<file path="src/rtl/burst_ram_arbiter_pkg.sv">
// Shared types and helpers for the two-master BurstRAM arbiter.
// Holds the FSM state encoding, the command encoding and the round-robin grant function.
package burst_arb_pkg;

    typedef enum logic [1:0] {
        IDLE,
        ISSUE,
        WRITE,
        READ
    } state_e;

    localparam logic CMD_READ  = 1'b0;
    localparam logic CMD_WRITE = 1'b1;

    // A lone requester always wins; on a tie the master that was not granted last time wins.
    function automatic logic next_grant(input logic req0, input logic req1, input logic last);
        logic grant;
        if (req0 && req1) begin
            grant = ~last;
        end else if (req1) begin
            grant = 1'b1;
        end else if (req0) begin
            grant = 1'b0;
        end else begin
            grant = last;
        end
        return grant;
    endfunction

endpackage

</file>
<file path="src/rtl/burst_ram_arbiter.sv">
// Round-robin arbiter sharing one BurstRAM command/data port between two burst masters.
// A granted master owns the RAM from its command cycle until its whole burst completes or times out.
module burst_ram_arbiter
    import burst_arb_pkg::*;
#(
    parameter int ADDR_WIDTH  = 4,
    parameter int DATA_WIDTH  = 64,
    parameter int BURST_COUNT = 4,
    parameter int RD_TIMEOUT  = 64
) (
    input  logic                    clk,
    input  logic                    rst,

    input  logic                    m0_req,
    input  logic                    m0_cmd,
    input  logic [ADDR_WIDTH-1:0]   m0_addr,
    input  logic [DATA_WIDTH-1:0]   m0_wr_data,
    output logic                    m0_ack,
    output logic                    m0_wr_ready,
    output logic [DATA_WIDTH-1:0]   m0_rd_data,
    output logic                    m0_rd_data_valid,
    output logic                    m0_done,
    output logic                    m0_err,

    input  logic                    m1_req,
    input  logic                    m1_cmd,
    input  logic [ADDR_WIDTH-1:0]   m1_addr,
    input  logic [DATA_WIDTH-1:0]   m1_wr_data,
    output logic                    m1_ack,
    output logic                    m1_wr_ready,
    output logic [DATA_WIDTH-1:0]   m1_rd_data,
    output logic                    m1_rd_data_valid,
    output logic                    m1_done,
    output logic                    m1_err,

    output logic                    br_cmd,
    output logic                    br_cmd_en,
    output logic [ADDR_WIDTH-1:0]   br_addr,
    output logic [DATA_WIDTH-1:0]   br_wr_data,
    output logic [DATA_WIDTH/8-1:0] br_data_mask,
    input  logic [DATA_WIDTH-1:0]   br_rd_data,
    input  logic                    br_rd_data_valid,
    input  logic                    br_init_calib,
    input  logic                    br_busy
);

    localparam int BW = (BURST_COUNT > 1) ? $clog2(BURST_COUNT) : 1;
    localparam int TW = (RD_TIMEOUT > 1) ? $clog2(RD_TIMEOUT) : 1;
    localparam logic [BW-1:0] LAST_BEAT = BW'(BURST_COUNT - 1);
    localparam logic [TW-1:0] LAST_TICK = TW'(RD_TIMEOUT - 1);

    state_e                  r_state;
    logic                    r_owner;
    logic                    r_last_grant;
    logic                    r_cmd;
    logic [ADDR_WIDTH-1:0]   r_addr;
    logic [BW-1:0]           r_beat_cnt;
    logic [TW-1:0]           r_timer;
    logic                    r_done;
    logic                    r_err;

    state_e                  w_state_nxt;
    logic [BW-1:0]           w_beat_nxt;
    logic [TW-1:0]           w_timer_nxt;
    logic                    w_done_nxt;
    logic                    w_err_nxt;
    logic                    w_arb_go;
    logic                    w_grant;

    logic                    w_owner_ack;
    logic                    w_owner_wr;
    logic                    w_owner_rdv;

    // NOTE: every signal gets a default before the case so no path leaves it unassigned (no latch).
    always_comb begin
        w_grant     = next_grant(m0_req, m1_req, r_last_grant);
        w_arb_go    = 1'b0;
        w_state_nxt = r_state;
        w_beat_nxt  = r_beat_cnt;
        w_timer_nxt = r_timer;
        w_done_nxt  = 1'b0;
        w_err_nxt   = 1'b0;

        case (r_state)
            IDLE: begin
                if (br_init_calib && !br_busy && (m0_req || m1_req)) begin
                    w_arb_go    = 1'b1;
                    w_state_nxt = ISSUE;
                end
            end
            ISSUE: begin
                if (r_cmd == CMD_WRITE) begin
                    // The command cycle already carries write beat 0.
                    if (BURST_COUNT == 1) begin
                        w_state_nxt = IDLE;
                        w_done_nxt  = 1'b1;
                        w_beat_nxt  = '0;
                    end else begin
                        w_state_nxt = WRITE;
                        w_beat_nxt  = BW'(1);
                    end
                end else begin
                    w_state_nxt = READ;
                    w_beat_nxt  = '0;
                    w_timer_nxt = '0;
                end
            end
            WRITE: begin
                if (r_beat_cnt == LAST_BEAT) begin
                    w_state_nxt = IDLE;
                    w_done_nxt  = 1'b1;
                    w_beat_nxt  = '0;
                end else begin
                    w_beat_nxt = r_beat_cnt + BW'(1);
                end
            end
            READ: begin
                if (br_rd_data_valid) begin
                    w_timer_nxt = '0;
                    if (r_beat_cnt == LAST_BEAT) begin
                        w_state_nxt = IDLE;
                        w_done_nxt  = 1'b1;
                        w_beat_nxt  = '0;
                    end else begin
                        w_beat_nxt = r_beat_cnt + BW'(1);
                    end
                end else if (r_timer == LAST_TICK) begin
                    w_state_nxt = IDLE;
                    w_done_nxt  = 1'b1;
                    w_err_nxt   = 1'b1;
                    w_timer_nxt = '0;
                    w_beat_nxt  = '0;
                end else begin
                    w_timer_nxt = r_timer + TW'(1);
                end
            end
            default: begin
                w_state_nxt = IDLE;
            end
        endcase
    end

    // NOTE: non-blocking assignments so every register samples the pre-edge values.
    always_ff @(posedge clk) begin
        if (rst) begin
            r_state      <= IDLE;
            r_owner      <= 1'b0;
            r_last_grant <= 1'b1;
            r_cmd        <= CMD_READ;
            r_addr       <= '0;
            r_beat_cnt   <= '0;
            r_timer      <= '0;
            r_done       <= 1'b0;
            r_err        <= 1'b0;
        end else begin
            r_state    <= w_state_nxt;
            r_beat_cnt <= w_beat_nxt;
            r_timer    <= w_timer_nxt;
            r_done     <= w_done_nxt;
            r_err      <= w_err_nxt;
            if (w_arb_go) begin
                r_owner      <= w_grant;
                r_last_grant <= w_grant;
                r_cmd        <= w_grant ? m1_cmd : m0_cmd;
                r_addr       <= w_grant ? m1_addr : m0_addr;
            end
        end
    end

    // Everything toward the RAM is decoded from registered state; req never reaches br_cmd_en.
    always_comb begin
        w_owner_ack = (r_state == ISSUE);
        w_owner_wr  = ((r_state == ISSUE) && (r_cmd == CMD_WRITE)) || (r_state == WRITE);
        w_owner_rdv = (r_state == READ) && br_rd_data_valid;
    end

    assign br_cmd_en    = w_owner_ack;
    assign br_cmd       = w_owner_ack ? r_cmd : CMD_READ;
    assign br_addr      = w_owner_ack ? r_addr : '0;
    assign br_wr_data   = w_owner_wr ? (r_owner ? m1_wr_data : m0_wr_data) : '0;
    assign br_data_mask = '0;

    assign m0_ack           = w_owner_ack && !r_owner;
    assign m0_wr_ready      = w_owner_wr  && !r_owner;
    assign m0_rd_data       = br_rd_data;
    assign m0_rd_data_valid = w_owner_rdv && !r_owner;
    assign m0_done          = r_done && !r_owner;
    assign m0_err           = r_err  && !r_owner;

    assign m1_ack           = w_owner_ack && r_owner;
    assign m1_wr_ready      = w_owner_wr  && r_owner;
    assign m1_rd_data       = br_rd_data;
    assign m1_rd_data_valid = w_owner_rdv && r_owner;
    assign m1_done          = r_done && r_owner;
    assign m1_err           = r_err  && r_owner;

endmodule

</file>
<file path="config.mk">
export PLATFORM = asap7
export DESIGN_NAME = burst_ram_arbiter
export DESIGN_NICKNAME = d
export VERILOG_FILES = /design/src/rtl/burst_ram_arbiter_pkg.sv /design/src/rtl/burst_ram_arbiter.sv
export SDC_FILE = /design/constraint.sdc
export NUM_CORES = 1
export LEC_CHECK = 0
export ABC_AREA = 0
export BUFFER_PORTS_ARGS = -buffer_cell BUFx4_ASAP7_75t_R
export CAP_MARGIN = 20
export CORE_AREA = 1 1 13.7 13.9
export CORNER = BC
export DETAILED_ROUTE_END_ITERATION = 8
export DIE_AREA = 0 0 14.7 14.9
export GPL_ROUTABILITY_DRIVEN = 1
export PLACE_DENSITY_LB_ADDON = 0.1
export SKIP_LAST_GASP = 1
export SLEW_MARGIN = 20
export SYNTH_ARGS = -nofsm -noshare
export SYNTH_HDL_FRONTEND = slang
export SYNTH_SLANG_ARGS = --single-unit
</file>
<file path="constraint.sdc">
# times in ps, capacitances in fF
create_clock -name clk -period 157 [get_ports clk]
set_input_delay 7.85 -clock clk [delete_from_list [all_inputs] [get_ports clk]]
set_output_delay 7.85 -clock clk [all_outputs]
set_load 1 [all_outputs]
</file>
<file path="asap7_excerpts/config.mk">
# From asap7/config.mk (excerpt)
# The design's config.mk overrides what is set with ?=.
export DONT_USE_CELLS          = *x1p*_ASAP7* *xp*_ASAP7*
export DONT_USE_CELLS          += SDF* ICG*
export MIN_ROUTING_LAYER       ?= M2
export MIN_CLK_ROUTING_LAYER   ?= M4
export MAX_ROUTING_LAYER       ?= M7
</file>
<file path="asap7_excerpts/tech.lef">
# From asap7/lef/asap7_tech_1x_201209.lef (excerpt)
LAYER M2
  TYPE ROUTING ;
  DIRECTION HORIZONTAL ;
  WIDTH 0.018 ;
  PITCH 0.045 0.036 ;
END M2
LAYER M3
  TYPE ROUTING ;
  DIRECTION VERTICAL ;
  PITCH 0.036 ;
  WIDTH 0.018 ;
END M3
LAYER M4
  TYPE ROUTING ;
  DIRECTION HORIZONTAL ;
  PITCH 0.048 ;
  WIDTH 0.024 ;
END M4
LAYER M5
  TYPE ROUTING ;
  DIRECTION VERTICAL ;
  PITCH 0.048 ;
  WIDTH 0.024 ;
END M5
LAYER M6
  TYPE ROUTING ;
  DIRECTION HORIZONTAL ;
  PITCH 0.064 ;
  WIDTH 0.032 ;
END M6
LAYER M7
  TYPE ROUTING ;
  DIRECTION VERTICAL ;
  PITCH 0.064 ;
  WIDTH 0.032 ;
  TYPE ROUTING ;
  DIRECTION VERTICAL ;
END M7
# From asap7/lef/asap7sc7p5t_28_R_1x_220121a.lef (excerpt)
SITE asap7sc7p5t
  CLASS CORE ;
  SIZE 0.054 BY 0.270 ;
END asap7sc7p5t
</file>
<file path="asap7_excerpts/setRC.tcl">
# From asap7/setRC.tcl (excerpt)
# Resistance in kohm and capacitance in fF, per um of wire. Final timing uses extracted values instead.
set_layer_rc -layer M2 -resistance 4.62311E-02 -capacitance 1.84542E-01
set_layer_rc -layer M3 -resistance 3.63251E-02 -capacitance 1.53955E-01
set_layer_rc -layer M4 -resistance 2.03083E-02 -capacitance 1.89434E-01
set_layer_rc -layer M5 -resistance 1.93005E-02 -capacitance 1.71593E-01
set_layer_rc -layer M6 -resistance 1.18619E-02 -capacitance 1.76146E-01
set_layer_rc -layer M7 -resistance 1.25311E-02 -capacitance 1.47030E-01
set_wire_rc -signal -resistance 3.23151E-02 -capacitance 1.73323E-01
set_wire_rc -clock -resistance 5.13971E-02 -capacitance 1.44549E-01
</file>
<file path="asap7_excerpts/cells.lib">
/* Parts of the Liberty data used for synthesis and timing (excerpt, values as in the source). It
   holds, for a selection of cell families, the type with the most total area after synthesis (run
   1). It also covers part of the worst setup path after synthesis (run 1). Some of that path's arcs
   have their delay table, with only the index points near the path's slews and loads. Of an arc's
   conditions, only those that set its delay on the path are kept. All files have the units and
   conditions of the first. Everything else is left out. */
/* asap7/lib/NLDM/asap7sc7p5t_AO_RVT_FF_nldm_211120.lib.gz */
library (asap7sc7p5t_AO_RVT_FF_nldm_211120) {
  delay_model : table_lookup;
  capacitive_load_unit (1,ff);
  leakage_power_unit : "1pW";
  time_unit : "1ps";
  voltage_unit : "1V";
  nom_temperature : 0;
  nom_voltage : 0.77;
  operating_conditions (PVT_0P77V_0C) {
    process : 1;
    temperature : 0;
    voltage : 0.77;
  }
  cell (AO22x2_ASAP7_75t_R) {
    area : 0.1458;
    leakage_power () {
      value : 123.291;
    }
    pin (Y) {
      direction : output;
      function : "(A1 * A2) + (B1 * B2)";
    }
    pin (A1) {
      direction : input;
      capacitance : 0.572704;
      rise_capacitance : 0.572704;
      fall_capacitance : 0.572347;
    }
    pin (A2) {
      direction : input;
      capacitance : 0.622443;
      rise_capacitance : 0.615006;
      fall_capacitance : 0.622443;
    }
    pin (B1) {
      direction : input;
      capacitance : 0.609381;
      rise_capacitance : 0.609381;
      fall_capacitance : 0.601837;
    }
    pin (B2) {
      direction : input;
      capacitance : 0.648766;
      rise_capacitance : 0.648766;
      fall_capacitance : 0.64873;
    }
  }
}
/* asap7/lib/NLDM/asap7sc7p5t_INVBUF_RVT_FF_nldm_220122.lib.gz */
library (asap7sc7p5t_INVBUF_RVT_FF_nldm_211120) {
  lu_table_template (delay_template_7x7_x1) {
    variable_1 : input_net_transition;
    variable_2 : total_output_net_capacitance;
  }
  cell (BUFx2_ASAP7_75t_R) {
    area : 0.0729;
    leakage_power () {
      value : 86.9786;
    }
    pin (Y) {
      direction : output;
      function : "A";
    }
    pin (A) {
      direction : input;
      capacitance : 0.577042;
      rise_capacitance : 0.577042;
      fall_capacitance : 0.576706;
    }
  }
  cell (BUFx3_ASAP7_75t_R) {
    area : 0.08748;
    pin (Y) {
      direction : output;
      function : "A";
      timing () {
        related_pin : "A";
        timing_sense : positive_unate;
        timing_type : combinational;
        cell_rise (delay_template_7x7_x1) {
          index_1 ("20, 40");
          index_2 ("2.88, 5.76, 11.52");
          values ( \
            "17.495, 20.3944, 25.6585", \
            "21.1285, 24.0605, 29.4169" \
          );
        }
      }
    }
    pin (A) {
      direction : input;
      capacitance : 0.693513;
      rise_capacitance : 0.693366;
      fall_capacitance : 0.693513;
    }
  }
}
/* asap7/lib/NLDM/asap7sc7p5t_OA_RVT_FF_nldm_211120.lib.gz */
library (asap7sc7p5t_OA_RVT_FF_nldm_211120) {
  lu_table_template (delay_template_7x7_x1) {
    variable_1 : input_net_transition;
    variable_2 : total_output_net_capacitance;
  }
  cell (OA211x2_ASAP7_75t_R) {
    area : 0.11664;
    leakage_power () {
      value : 109.87;
    }
    pin (Y) {
      direction : output;
      function : "(A1 * B * C) + (A2 * B * C)";
      timing () {
        related_pin : "B";
        timing_sense : positive_unate;
        timing_type : combinational;
        when : "(A1 * !A2 * C)";
        cell_rise (delay_template_7x7_x1) {
          index_1 ("5, 10, 20");
          index_2 ("1.44, 2.88, 5.76");
          values ( \
            "19.9853, 22.859, 27.6357", \
            "21.0047, 23.8775, 28.6563", \
            "23.1398, 26.0131, 30.7879" \
          );
        }
      }
    }
    pin (A1) {
      direction : input;
      capacitance : 0.541166;
      rise_capacitance : 0.536639;
      fall_capacitance : 0.541166;
    }
    pin (A2) {
      direction : input;
      capacitance : 0.570419;
      rise_capacitance : 0.570067;
      fall_capacitance : 0.570419;
    }
    pin (B) {
      direction : input;
      capacitance : 0.437017;
      rise_capacitance : 0.437017;
      fall_capacitance : 0.430291;
    }
    pin (C) {
      direction : input;
      capacitance : 0.447261;
      rise_capacitance : 0.447261;
      fall_capacitance : 0.439142;
    }
  }
}
/* asap7/lib/NLDM/asap7sc7p5t_SIMPLE_RVT_FF_nldm_211120.lib.gz */
library (asap7sc7p5t_SIMPLE_RVT_FF_nldm_250407) {
  lu_table_template (delay_template_7x7) {
    variable_1 : input_net_transition;
    variable_2 : total_output_net_capacitance;
  }
  cell (NAND2x1_ASAP7_75t_R) {
    area : 0.08748;
    pin (Y) {
      direction : output;
      function : "(!A) + (!B)";
      timing () {
        related_pin : "B";
        timing_sense : negative_unate;
        timing_type : combinational;
        cell_fall (delay_template_7x7) {
          index_1 ("10, 20, 40");
          index_2 ("1.44, 2.88");
          values ( \
            "8.04685, 11.0664", \
            "9.95867, 13.8238", \
            "12.2779, 17.3905" \
          );
        }
      }
    }
    pin (A) {
      direction : input;
      capacitance : 1.07898;
      rise_capacitance : 1.07898;
      fall_capacitance : 1.04531;
    }
    pin (B) {
      direction : input;
      capacitance : 1.08055;
      rise_capacitance : 1.07894;
      fall_capacitance : 1.08055;
    }
  }
  cell (OR4x1_ASAP7_75t_R) {
    area : 0.10206;
    pin (Y) {
      direction : output;
      function : "(A) + (B) + (C) + (D)";
      timing () {
        related_pin : "C";
        timing_sense : positive_unate;
        timing_type : combinational;
        cell_fall (delay_template_7x7) {
          index_1 ("5, 10, 20, 40");
          index_2 ("2.88, 5.76, 11.52");
          values ( \
            "32.5978, 40.5182, 54.6336", \
            "33.4832, 41.4054, 55.5268", \
            "35.2469, 43.1719, 57.2928", \
            "38.3894, 46.3987, 60.5524" \
          );
        }
      }
    }
    pin (A) {
      direction : input;
      capacitance : 0.65693;
      rise_capacitance : 0.65693;
      fall_capacitance : 0.65538;
    }
    pin (B) {
      direction : input;
      capacitance : 0.613645;
      rise_capacitance : 0.602144;
      fall_capacitance : 0.613645;
    }
    pin (C) {
      direction : input;
      capacitance : 0.612334;
      rise_capacitance : 0.599666;
      fall_capacitance : 0.612334;
    }
    pin (D) {
      direction : input;
      capacitance : 0.630443;
      rise_capacitance : 0.61667;
      fall_capacitance : 0.630443;
    }
  }
}
/* asap7/lib/NLDM/asap7sc7p5t_SEQ_RVT_FF_nldm_220123.lib */
library (asap7sc7p5t_SEQ_RVT_FF_nldm_220123) {
  lu_table_template (delay_template_7x7) {
    variable_1 : input_net_transition;
    variable_2 : total_output_net_capacitance;
  }
  cell (DFFHQNx1_ASAP7_75t_R) {
    area : 0.2916;
    leakage_power () {
      value : 150.698;
    }
    pin (QN) {
      direction : output;
      function : "IQN";
      timing () {
        related_pin : "CLK";
        timing_sense : non_unate;
        timing_type : rising_edge;
        cell_rise (delay_template_7x7) {
          index_1 ("5, 10");
          index_2 ("1.44, 2.88, 5.76");
          values ( \
            "37.0862, 42.5329, 51.6495", \
            "38.6193, 44.0722, 53.2093" \
          );
        }
      }
    }
    pin (CLK) {
      direction : input;
      capacitance : 0.52201;
      rise_capacitance : 0.517449;
      fall_capacitance : 0.52201;
    }
    pin (D) {
      direction : input;
      capacitance : 0.62135;
      rise_capacitance : 0.62135;
      fall_capacitance : 0.619256;
    }
    ff (IQN,IQNN) {
      clocked_on : "CLK";
      next_state : "!D";
    }
  }
}
</file>
After elaboration in Yosys (flattened, before gate mapping)
Cells that the tools add are included.
- bits of input ports: 209
- logic and storage cells: 76
- bits in registers: 19
- output and inout bits: 216
- add/sub/neg operators: 2
- reductions and logical operators: 26
- mux-type cells: 29
- equal/unequal tests: 8
- bitwise operators: 2
- operator list (cell ; number):
    64-bit 2-to-1 mux ; 2
    6-bit 2-to-1 mux ; 3
    1-bit logical AND ; 15
    1-bit 2-to-1 mux ; 12
    2-bit 2-to-1 mux ; 6
    6-bit one-hot mux with 2 select lines ; 1
    4-bit 2-to-1 mux ; 2
    2-bit one-hot mux with 4 select lines ; 1
    6-bit by 1-bit adder with 6-bit output (second input constant) ; 1
    2-bit == test (second input constant) ; 3
    6-bit == test (second input constant) ; 1
    2-bit one-hot mux with 3 select lines ; 1
    2-bit AND reduction ; 3
    2-bit != test (second input constant) ; 2
    3-bit != test (second input constant) ; 1
    3-bit nonzero test ; 1
    3-bit OR reduction ; 1
    2-bit by 1-bit adder with 2-bit output (second input constant) ; 1
    2-bit by 1-bit == test with 1-bit output (second input constant) ; 1
    1-bit logical NOT ; 2
    2-bit logical NOT ; 1
    1-bit logical OR ; 2
    1-bit NOT ; 2
    1-bit one-hot mux with 2 select lines ; 1
    2-bit nonzero test ; 1

Longest topological paths before layout
Gate-level depths: netlist (run 1).
- depth after elaboration: 5
- gate-level depth with buffers: 8
- gate-level depth less buffers: 5

Least setup slack after synthesis (run 1)
Ideal clock, no wire load.
- path kind: reg-to-reg
- from: register r_state[0]
- to: register r_addr[0]
- stages on the path, launching flop included: 7
- setup time: 15.2 ps
- data arrival time: 157.9 ps
- period minus slack after synthesis: 173.0 ps
- buffers on the path: 2
- slack: -16.0 ps
- data required time: 141.8 ps
- cell sequence: DFFHQNx1 BUFx3 NAND2x1 OR4x1 BUFx3 NAND2x1 OA211x2
- word-level cells in the longest chain between the ends: 2
- ends and longest elaborated chain (item ; line ; text):
    start: declaration ; burst_ram_arbiter.sv:52 ; state_e r_state;
    start signal: assignment ; burst_ram_arbiter.sv:156 ; r_state <= w_state_nxt;
    2-bit logical NOT ; burst_ram_arbiter.sv:84 ; case (r_state)
    1-bit 2-to-1 mux ; burst_ram_arbiter.sv:84 ;
    end signal: assignment ; burst_ram_arbiter.sv:165 ; r_addr <= w_grant ? m1_addr : m0_addr;
    end: declaration ; burst_ram_arbiter.sv:56 ; logic [ADDR_WIDTH-1:0] r_addr;
Every way passes these cells.
A chain may end at the register's enable or synchronous reset.

Worst setup path after layout (run 1)
- from: register r_state[1]
- to: output br_wr_data[24]
- word-level cells in the longest chain between the ends: 4
- elaborated cells between the ends (all ways): 5
- classes of those cells: 2 x eq/ne; 1 x mux; 2 x reduce/logical
- ends and longest elaborated chain (item ; line ; text):
    2-bit by 1-bit == test with 1-bit output ; burst_ram_arbiter.sv:173 ; w_owner_wr = ((r_state == ISSUE) && (r_cmd == CMD_WRITE)) || (r_state == WRITE);
    1-bit logical AND ; burst_ram_arbiter.sv:173 ;
    1-bit logical OR (*) ; burst_ram_arbiter.sv:173 ;
    64-bit 2-to-1 mux (*) ; burst_ram_arbiter.sv:180 ; assign br_wr_data = w_owner_wr ? (r_owner ? m1_wr_data : m0_wr_data) : '0;
    end: declaration ; burst_ram_arbiter.sv:39 ; output logic [DATA_WIDTH-1:0] br_wr_data,
Every way passes the cells marked *; elsewhere a longest branch is shown, timed or not.

The excerpt's cells in the synthesized netlist (run 1)
- instances and area (library cell ; number ; total area (µm²)):
    BUFx2 ; 143 ; 10.425
    AO22x2 ; 50 ; 7.290
    DFFHQNx1 ; 19 ; 5.540
    OA211x2 ; 10 ; 1.166
    NAND2x1 ; 12 ; 1.050
    OR4x1 ; 3 ; 0.306
    BUFx3 ; 3 ; 0.262
    other types (20) ; 111 ; 11.110
    all cells ; 351 ; 37.150

Slew, load and delay along the worst setup path after synthesis (run 1)
Ideal clock, no wire load.
- path kind: reg-to-reg
- clock arrival at the launching flip-flop: 0.0 ps
- arc by arc (library cell ; timing arc ; edges ; input slew (ps) ; output load (fF) ; arc delay (ps) ; output arrival (ps)):
    DFFHQNx1 ; CLK -> QN ; rise -> rise ; 0.0 ; 1.90 ; 37.3 ; 37.3
    BUFx3 ; A -> Y ; rise -> rise ; 20.1 ; 8.20 ; 22.6 ; 59.9
    NAND2x1 ; B -> Y ; rise -> fall ; 19.6 ; 1.61 ; 10.3 ; 70.3
    OR4x1 ; C -> Y ; fall -> fall ; 13.4 ; 3.43 ; 35.6 ; 105.9
    BUFx3 ; A -> Y ; fall -> fall ; 23.3 ; 8.11 ; 24.0 ; 129.8
    NAND2x1 ; B -> Y ; fall -> rise ; 16.8 ; 0.44 ; 8.3 ; 138.2
    OA211x2 ; B -> Y ; rise -> rise ; 11.5 ; 0.62 ; 19.7 ; 157.9
- data arrival time: 157.9 ps
- data required time: 141.8 ps
- slack: -16.0 ps

==> results of run 1 <==
## what timing repair did
| item | 4_1_cts | 5_1_grt |
|---|---|---|
| endpoints found under the setup margin | 90 | 96 |
| gates resized for setup | 47 | 23 |
| pin swaps | 15 | 10 |
| endpoints found under the hold margin | 5 | 0 |
| cloned | 1 | 6 |
| setup buffers | 12 | 8 |
| hold buffers | 3 | 0 |
## cell families after synthesis
family | synth area share [%]
buf+inv | 35.5
simple gates | 14.2
flops | 14.9
compound gates | 35.2
other cells | 0.118
## flip-flops by register name (all words and copies together), names as in the netlist
signal,cells
r_owner,1
r_addr,4
r_cmd,1
r_beat_cnt,2
r_done,1
r_state,2
r_timer,6
r_err,1
r_last_grant,1
## worst paths after layout
path / from / end / depth (start not counted)
max reg2reg: r_state[0] / r_addr[0] / 8
min: m1_addr[3] / r_addr[3] / 3
max: r_state[1] / br_wr_data[24] / 7
min reg2reg: r_timer[3] / r_timer[3] / 1
## where the power goes
| group | switching (uW) | internal [uW] |
|---|---|---|
| Clock | 60.4 | 88.7 |
| Combinational | 110 | 240 |
| Sequential | 6.96 | 192 |
| Total | 177 | 521 |
## final cells by class
class                      count  area share [%]
tie                            8           0.602
timing repair buffer         277            50.1
multi-input combinational    158            32.7
tap                           94            4.72
clock buffer                   4           0.928
inverter                      15            1.43
sequential                    19            9.53
## critical path, cell delays in order, from the launching register on
cell and delay, ps:
DFFHQNx1 48, INVx4 7, OR3x2 27, INVx4 8
OA21x2 24, BUFx12f 18, AO22x2 19, BUFx4 17
## stage by stage
step | area [um2] | hold WS, ps | instances
6_report | 58.1 | 7.30 | 575
5_1_grt | 58.1 | 5.97 | 575
4_1_cts | 56.8 | 6.87 | 565
3_5_place_dp | 53.3 | 15.7 | 546
3_3_place_gp | 53.3 | 15.7 | 546
2_1_floorplan | 37.7 | 21.8 | 358
## metal layers
metal	track usage, %	up-vias
M2	15.6	1665
M1	-	1337
M5	3.14	133
M4	4.58	182
M6	4.54	6
M3	10.7	309
M7	0	-
## cells in the final DEF (no fill, tap or decap), types with 4 or more instances in the layout
cell / Yosys / final
AO21x1: 11 / 10
NOR2x1: 13 / 9
BUFx6f: 8 / 23
OR2x2: 6 / 6
TIELOx1: 1 / 8
INVx1: 13 / 11
AO22x2: 50 / 50
OR3x1: 7 / 7
DFFHQNx1: 19 / 19
BUFx4: 0 / 216
BUFx4f: 5 / 5
OA21x2: 8 / 9
BUFx3: 3 / 31
OA211x2: 10 / 10
NAND2x1: 12 / 10
AO22x1: 14 / 14
AND3x1: 11 / 11
NOR2x2: 0 / 4
==> results.yml, run 1 <==
route:
  wl_per_cell_um: 2.54
  dr.pass1.iters: 3
  m4_wirelength_um: 231
  drc: 0
  via_count: 3632
  highest_layer: "M7"
  viasPerCell: 6.32
  wl_m3_um: 480
  wl_m2_um: 532
  drtAntennaViolNets: 0
  drt_iter0_markers: 73
  wl_mm: 1.46
clocking:
  cts_max_level: 1
  insertion_delay_ps: 39
  cts_tree: "built"
  ctsLongestPathBuffers: 2
  cts_sinks: 19
  path_clk_slew_ps: 16
  cts_root_buf: "BUFx4"
  cts_buffers: 3
layout:
  insertedDiodeCount: 0
  fillers: 801
  syn_to_final_growth_pct: 56.4
  regArea_um2: 5.54
  utilization_pct: 36.2
  drive_above_1_share_pct: 77.3
  multi_input_area_um2: 19.0
  fin_nets: 691
critical_path:
  cp_max_fo: 29
  start_kind: "flop"
  crit_arrival_ps: 219
  worst_ep_required_time_ps: 149
  critPathKind: "flop to output port"
  end_kind: "output port"
  ff2ff_setup_slack_ps: -19
status:
  outcome: "complete, but fails checks"
  failed_checks: "setup timing"
die:
  die_h_um: 14.9
  fp-row-count: 47
  start_util_pct: 23.2
  io_pins: 425
  die_w_um: 14.7
  die_area_um2: 219
  core-area_um2: 160
synth:
  seq_area_frac_synth_pct: 14.9
  synthTopCellsByCount: "BUFx2, AO22x2, DFFHQNx1"
  ys_ff_latch: 19
  synth.avg_cell_area_um2: 0.106
  ys.flop_type: "DFFHQNx1"
  yosysMostFrequentCell: "BUFx2"
  synth_area_leaders: "BUFx2, AO22x2, DFFHQNx1, AO22x1, BUFx6f"
  ys_types: 27
  syn_area_um2: 37.2
  yosysTopAreaCellShare_pct: 28.1
  synth_top_cell_by_area: "BUFx2"
  synthCells: 351
  yosysWarnings: 1
  async_reset_ff_share_pct: 0
min_path:
  hold_class: "input port to flop"
sta:
  hold_violations: 0
  max_freq_ghz: 4.40
  rsz0062_at_grt: "yes"
  tightest_slew_ps: 56.8
  fin_crit_sh_pct: 145
  final_max_slew_viol_count: 0
  tns_ps: -4685
  finalSetupViolCount: 95
  period_needed_ps: 227
  skew_ps: 2.32
  relSlewSlack_pct: 82.2
  setup_ws_ps: -70.1
placement:
  gp_congestion: 0.562
  portBuffers: 224
  pre_cts_slack_ps: -20.4
  dp_hpwl_mm: 1.22
global_routing:
  grtUsageTotal_pct: 7.30
  grt_max_degree: 30
  grt_pass1_vias: 3496
  overflow: 0
  grt_pass1_wl_mm: 2.02
power:
  vdd_drop_max_uv: 3610
  power_per_cell_area_nw_per_um2: 12000
  power.total_uw: 698
  power_leakage_uw: 0.0453
run:
  drv_cap: 0
(Power assumes the default switching activity.)
==> run 2, diff against run 1 <==
- SETUP_SLACK_MARGIN: unset -> 50.0
==> run 2 against run 1 <==
The run still ends with setup timing unresolved. Routed wire length grew 7.5%. Via count rose by 1.5%. Sequential power about the same. Critical path depth stayed put. Maximum frequency grew 2.1%. Critical path type unchanged.
==> results.yml, run 2 (synthesis results as in run 1) <==
critical_path:
  ff2ff_setup_slack_ps: -18
  r2r_cells: 7
  critPathKind: "flop to output port"
  start_kind: "flop"
  critPathSlowestCell: "DFFHQNx1"
  worst_ep_required_time_ps: 149
  path_cells: "INVx4 -> OR3x2 -> INVx4 -> OA21x2 -> BUFx6f -> AO22x2 -> BUFx4"
  reg2reg_from: "r_state[1]"
  end_kind: "output port"
  cp_max_fo: 21
  r2r-end: "r_timer[1]"
  critPathMostFrequentCell: "INVx4"
  max_stage_delay_ps: 48
  crit_arrival_ps: 215
layout:
  top_register: "r_timer"
  reg.largest.list: "r_timer (6), r_addr (4)"
  layout_commonest_cell: "BUFx4"
  insertedDiodeCount: 0
  multi_input_area_um2: 19.2
  largest_reg_flops: 6
  final_cell_mix: "BUFx4, AO22x2, BUFx3, BUFx6f, DFFHQNx1"
  fillers: 816
  regArea_um2: 5.54
  drive_above_1_share_pct: 78.1
  syn_to_final_growth_pct: 57.4
  fin_nets: 689
  fin_cells: 573
clocking:
  ctsLongestPathBuffers: 2
  path_clk_slew_ps: 18
  cts_tree: "built"
  cts_buffers: 3
  insertion_delay_ps: 39
  cts_sinks: 19
  cts_max_level: 1
  cts_root_buf: "BUFx4"
die:
  start_util_pct: 23.2
  die_h_um: 14.9
  die_w_um: 14.7
  fp-row-count: 47
  core-area_um2: 160
  io_pins: 425
  die_area_um2: 219
placement:
  placed_cells_incl_taps: 546
  gp_congestion: 0.565
  portBuffers: 224
  dp_hpwl_mm: 1.32
  pre_cts_slack_ps: -20.8
min_path:
  hold_start: "m1_addr[2]"
  hold_class: "input port to flop"
  hold_path_depth: 3
  min_to: "r_addr[2]"
route:
  wl_m3_um: 529
  drtAntennaViolNets: 0
  wl_mm: 1.57
  m4_wirelength_um: 322
  viasPerCell: 6.44
  wl_per_cell_um: 2.74
  drc: 0
  drt_iter0_markers: 33
  wl_m2_um: 539
  via_count: 3688
  dr.pass1.iters: 3
global_routing:
  grt_pass1_vias: 3488
  grtUsageTotal_pct: 7.80
  grt_pass1_wl_mm: 2.12
  grt_max_degree: 29
  overflow: 0
sta:
  skew_ps: 1.78
  period_needed_ps: 223
  setup_ws_ps: -65.6
  max_freq_ghz: 4.49
  relSlewSlack_pct: 82.5
  hold_violations: 0
  tightest_slew_ps: 56.0
  rsz0062_at_grt: "yes"
  final_max_slew_viol_count: 0
  finalSetupViolCount: 95
  fin_crit_sh_pct: 142
  tns_ps: -4562
power:
  power_per_cell_area_nw_per_um2: 12000
  power.total_uw: 704
  vdd_drop_max_uv: 3240
  power_leakage_uw: 0.0459
run:
  drv_cap: 0
status:
  failed_checks: "setup timing"
  outcome: "complete, but fails checks"
## run 2: cell count changes in the layout (fill, tap and decap cells not counted), sizes merged
cell  before  now
BUF      281  279
## run 2: worst max-delay path, delay by kind of cell, from the launching register on
family / cells / cell delay, ps
flip-flops: 1 / 48
buffers and inverters: 4 / 53
AND/OR/NAND/NOR: 1 / 27
AO/OA/AOI/OAI: 2 / 42
## run 2: how the worst max path moves through the flow
stage,from,endpoint,slack (ps)
3_5_place_dp,r_state[1],br_wr_data[30],-21
3_3_place_gp,r_state[1],br_wr_data[5],-19
5_1_grt,r_state[1],br_wr_data[59],-72
2_1_floorplan,r_state[0],r_addr[0],-9
4_1_cts,r_state[1],br_wr_data[62],-63
6_report,r_state[1],br_wr_data[20],-66
## run 2: through the flow
stage | area [um2] | hold slack (ps) | util, %
after global routing | 58.5 | 6.44 | 36.5
after global placement | 53.6 | 15.7 | 33.4
after CTS | 56.6 | 6.92 | 35.3
after floorplan | 37.8 | 21.8 | -
final | 58.5 | 6.43 | 36.5
after detailed placement | 53.6 | 15.7 | 33.4
## run 2: area by class of cell
type	instances	area share (%)
Timing Repair Buffer	275	50.1
Multi-Input combinational cell	158	32.8
Tie cell	8	0.599
Tap cell	94	4.69
Sequential cell	19	9.48
Inverter	15	1.40
Clock buffer	4	0.923
## run 2: power breakdown
| part | switching [uW] | leakage (uW) | internal [uW] |
|---|---|---|---|
| sequential | 7.42 | 0.00308 | 192 |
| clock | 63.0 | 0.000457 | 88.8 |
| combinational | 112 | 0.0423 | 241 |
| total | 182 | 0.0459 | 521 |
## run 2: layer usage
metal	share of wire, %	global-route usage [%]	vias to the layer above
M7	0	0	-
M6	3.4	3.20	4
M5	7.7	2.85	109
M4	21	7.44	205
M3	34	11.2	318
M2	34	16.0	1719
M1	-	-	1333
## run 2: repair_timing
item | 4_1_cts | 5_1_grt
gates resized for setup | 39 | 38
hold buffers | 3 | 0
gates cloned | 1 | 5
endpoints found under the setup margin | 99 | 99
pin swaps | 20 | 8
setup buffers | 9 | 5
hold endpoints to repair | 5 | 0
==> run 3, diff against run 2 <==
- PLACE_DENSITY: unset -> 0.65
- PLACE_DENSITY_LB_ADDON: 0.1 -> unset
==> run 3 against run 2 <==
The run still ends with setup timing unresolved. Critical path depth unchanged. Die area unchanged. Flip-flop and latch count unchanged. Routed wire length up 10%. Worst setup slack better by 2.3 ps. Combinational power down 1%. Clock-buffer cell count unchanged. Non-clock buffer count up 2. Register-to-register slack better by 3 ps. Global-route usage up 1.0 points. First-iteration DRC count up 48%. Critical endpoint is now br_wr_data[33]. Largest cell class unchanged.
==> results.yml, run 3 (synthesis results as in run 1) <==
status:
  outcome: "complete, but fails checks"
  failed_checks: "setup timing"
global_routing:
  overflow: 0
  grt_max_degree: 13
  grt_pass1_vias: 3719
  grtUsageTotal_pct: 8.83
  grt_pass1_wl_mm: 2.35
die:
  fp-row-count: 47
  die_w_um: 14.7
  start_util_pct: 23.2
  io_pins: 425
  die_h_um: 14.9
  die_area_um2: 219
  core-area_um2: 160
placement:
  dp_hpwl_mm: 1.43
  gp_congestion: 0.599
  portBuffers: 224
route:
  via_count: 3767
  drt_iter0_markers: 49
  dr.pass1.iters: 3
  wl_mm: 1.73
  wl_per_cell_um: 3.00
  drtAntennaViolNets: 0
  drc: 0
  viasPerCell: 6.53
critical_path:
  critPathKind: "flop to output port"
  worst_ep_required_time_ps: 149
  crit_arrival_ps: 212
  start_kind: "flop"
  cp_max_fo: 11
  end_kind: "output port"
clocking:
  cts_buffers: 3
  cts_root_buf: "BUFx4"
  cts_max_level: 1
  path_clk_slew_ps: 16
  insertion_delay_ps: 39
  cts_sinks: 19
  ctsLongestPathBuffers: 2
  cts_tree: "built"
sta:
  period_needed_ps: 220
  fin_crit_sh_pct: 140
  hold_violations: 0
  final_max_slew_viol_count: 0
  tns_ps: -4411
  max_freq_ghz: 4.54
  finalSetupViolCount: 95
  rsz0062_at_grt: "yes"
  relSlewSlack_pct: 83.1
  skew_ps: 2.19
  setup_ws_ps: -63.3
  tightest_slew_ps: 54.1
layout:
  fin_nets: 693
  reg.largest.list: "r_timer (6), r_addr (4)"
  utilization_pct: 36.6
  insertedDiodeCount: 0
  drive_above_1_share_pct: 78.1
  syn_to_final_growth_pct: 57.8
  largest_reg_flops: 6
  top_register: "r_timer"
  final_cell_mix: "BUFx4, AO22x2, BUFx6f, BUFx3, DFFHQNx1"
  layout_commonest_cell: "BUFx4"
power:
  netSwitchingFraction_pct: 25.7
  internal_power_uw: 516
  power_per_cell_area_nw_per_um2: 11800
  vdd_drop_max_uv: 4150
  power.switching_uw: 178
  p_seq_share_pct: 28.5
  pwr-share-clk_pct: 21.3
  p_comb_share_pct: 50.1
  power.total_uw: 694
  power_leakage_uw: 0.0466
run:
  drv_cap: 0
min_path:
  hold_class: "input port to flop"
run 3: cell types whose count changed in the layout (fill, tap and decap cells not counted), sizes merged:
cell	change
OA21	+2
BUF	+2
run 3: power groups by stage:
stage,sequential (uW),combinational (uW),clock [uW]
finish,198,348,148
global route,198,360,156
CTS,198,344,149
detailed placement,205,312,0
global placement,204,310,0
floorplan,204,203,0
run 3: cell type report:
type	instances	area, um2
multi-input cells	160	19.2
well taps	94	2.74
tie cells	8	0.350
clock buffers	4	0.539
fillers	739	102
repair buffers	277	29.5
flip-flops and latches	19	5.54
inverters	15	0.758
run 3: timing repair:
action,4_1_cts,5_1_grt
hold endpoints to repair,5,0
endpoints found under the setup margin,99,99
pin swaps,23,10
cloned,15,0
setup buffers,7,3
hold buffers,3,0
resized for setup,75,5
run 3: stage by stage:
stage	std cells	hold WS [ps]	instance area, um2	setup slack [ps]
2_1_floorplan	358	21.8	37.8	-8.92
3_3_place_gp	545	15.7	53.5	-20.1
3_5_place_dp	545	15.7	53.5	-22.7
4_1_cts	574	7.48	58.2	-62.5
5_1_grt	577	7.27	58.6	-68.8
6_report	577	7.62	58.6	-63.3
run 3: worst max-delay path, stage by stage (launching register included):
cell and delay [ps]:
DFFHQNx1 47, INVx4 7, OR3x2 28, INVx4 9, OA21x2 27, BUFx6f 19
AO22x2 16, BUFx4 17
run 3: path summary, 6_finish.rpt:
kind	to	start	cells past startpoint	slack, ps
max	br_wr_data[33]	r_state[1]	7	-63
max reg2reg	r_timer[1]	r_state[1]	7	-15
min	r_addr[0]	m1_addr[0]	3	8
min reg2reg	r_timer[3]	r_timer[3]	1	43
run 3: layer usage:
metal | track usage [%] | wire [um] | vias to the layer above
M6 | 4.27 | 77 | 6
M3 | 15.0 | 651 | 323
M5 | 3.65 | 154 | 134
M7 | 0 | 0 | -
M4 | 7.50 | 338 | 184
M1 | - | - | 1346
M2 | 15.5 | 507 | 1774
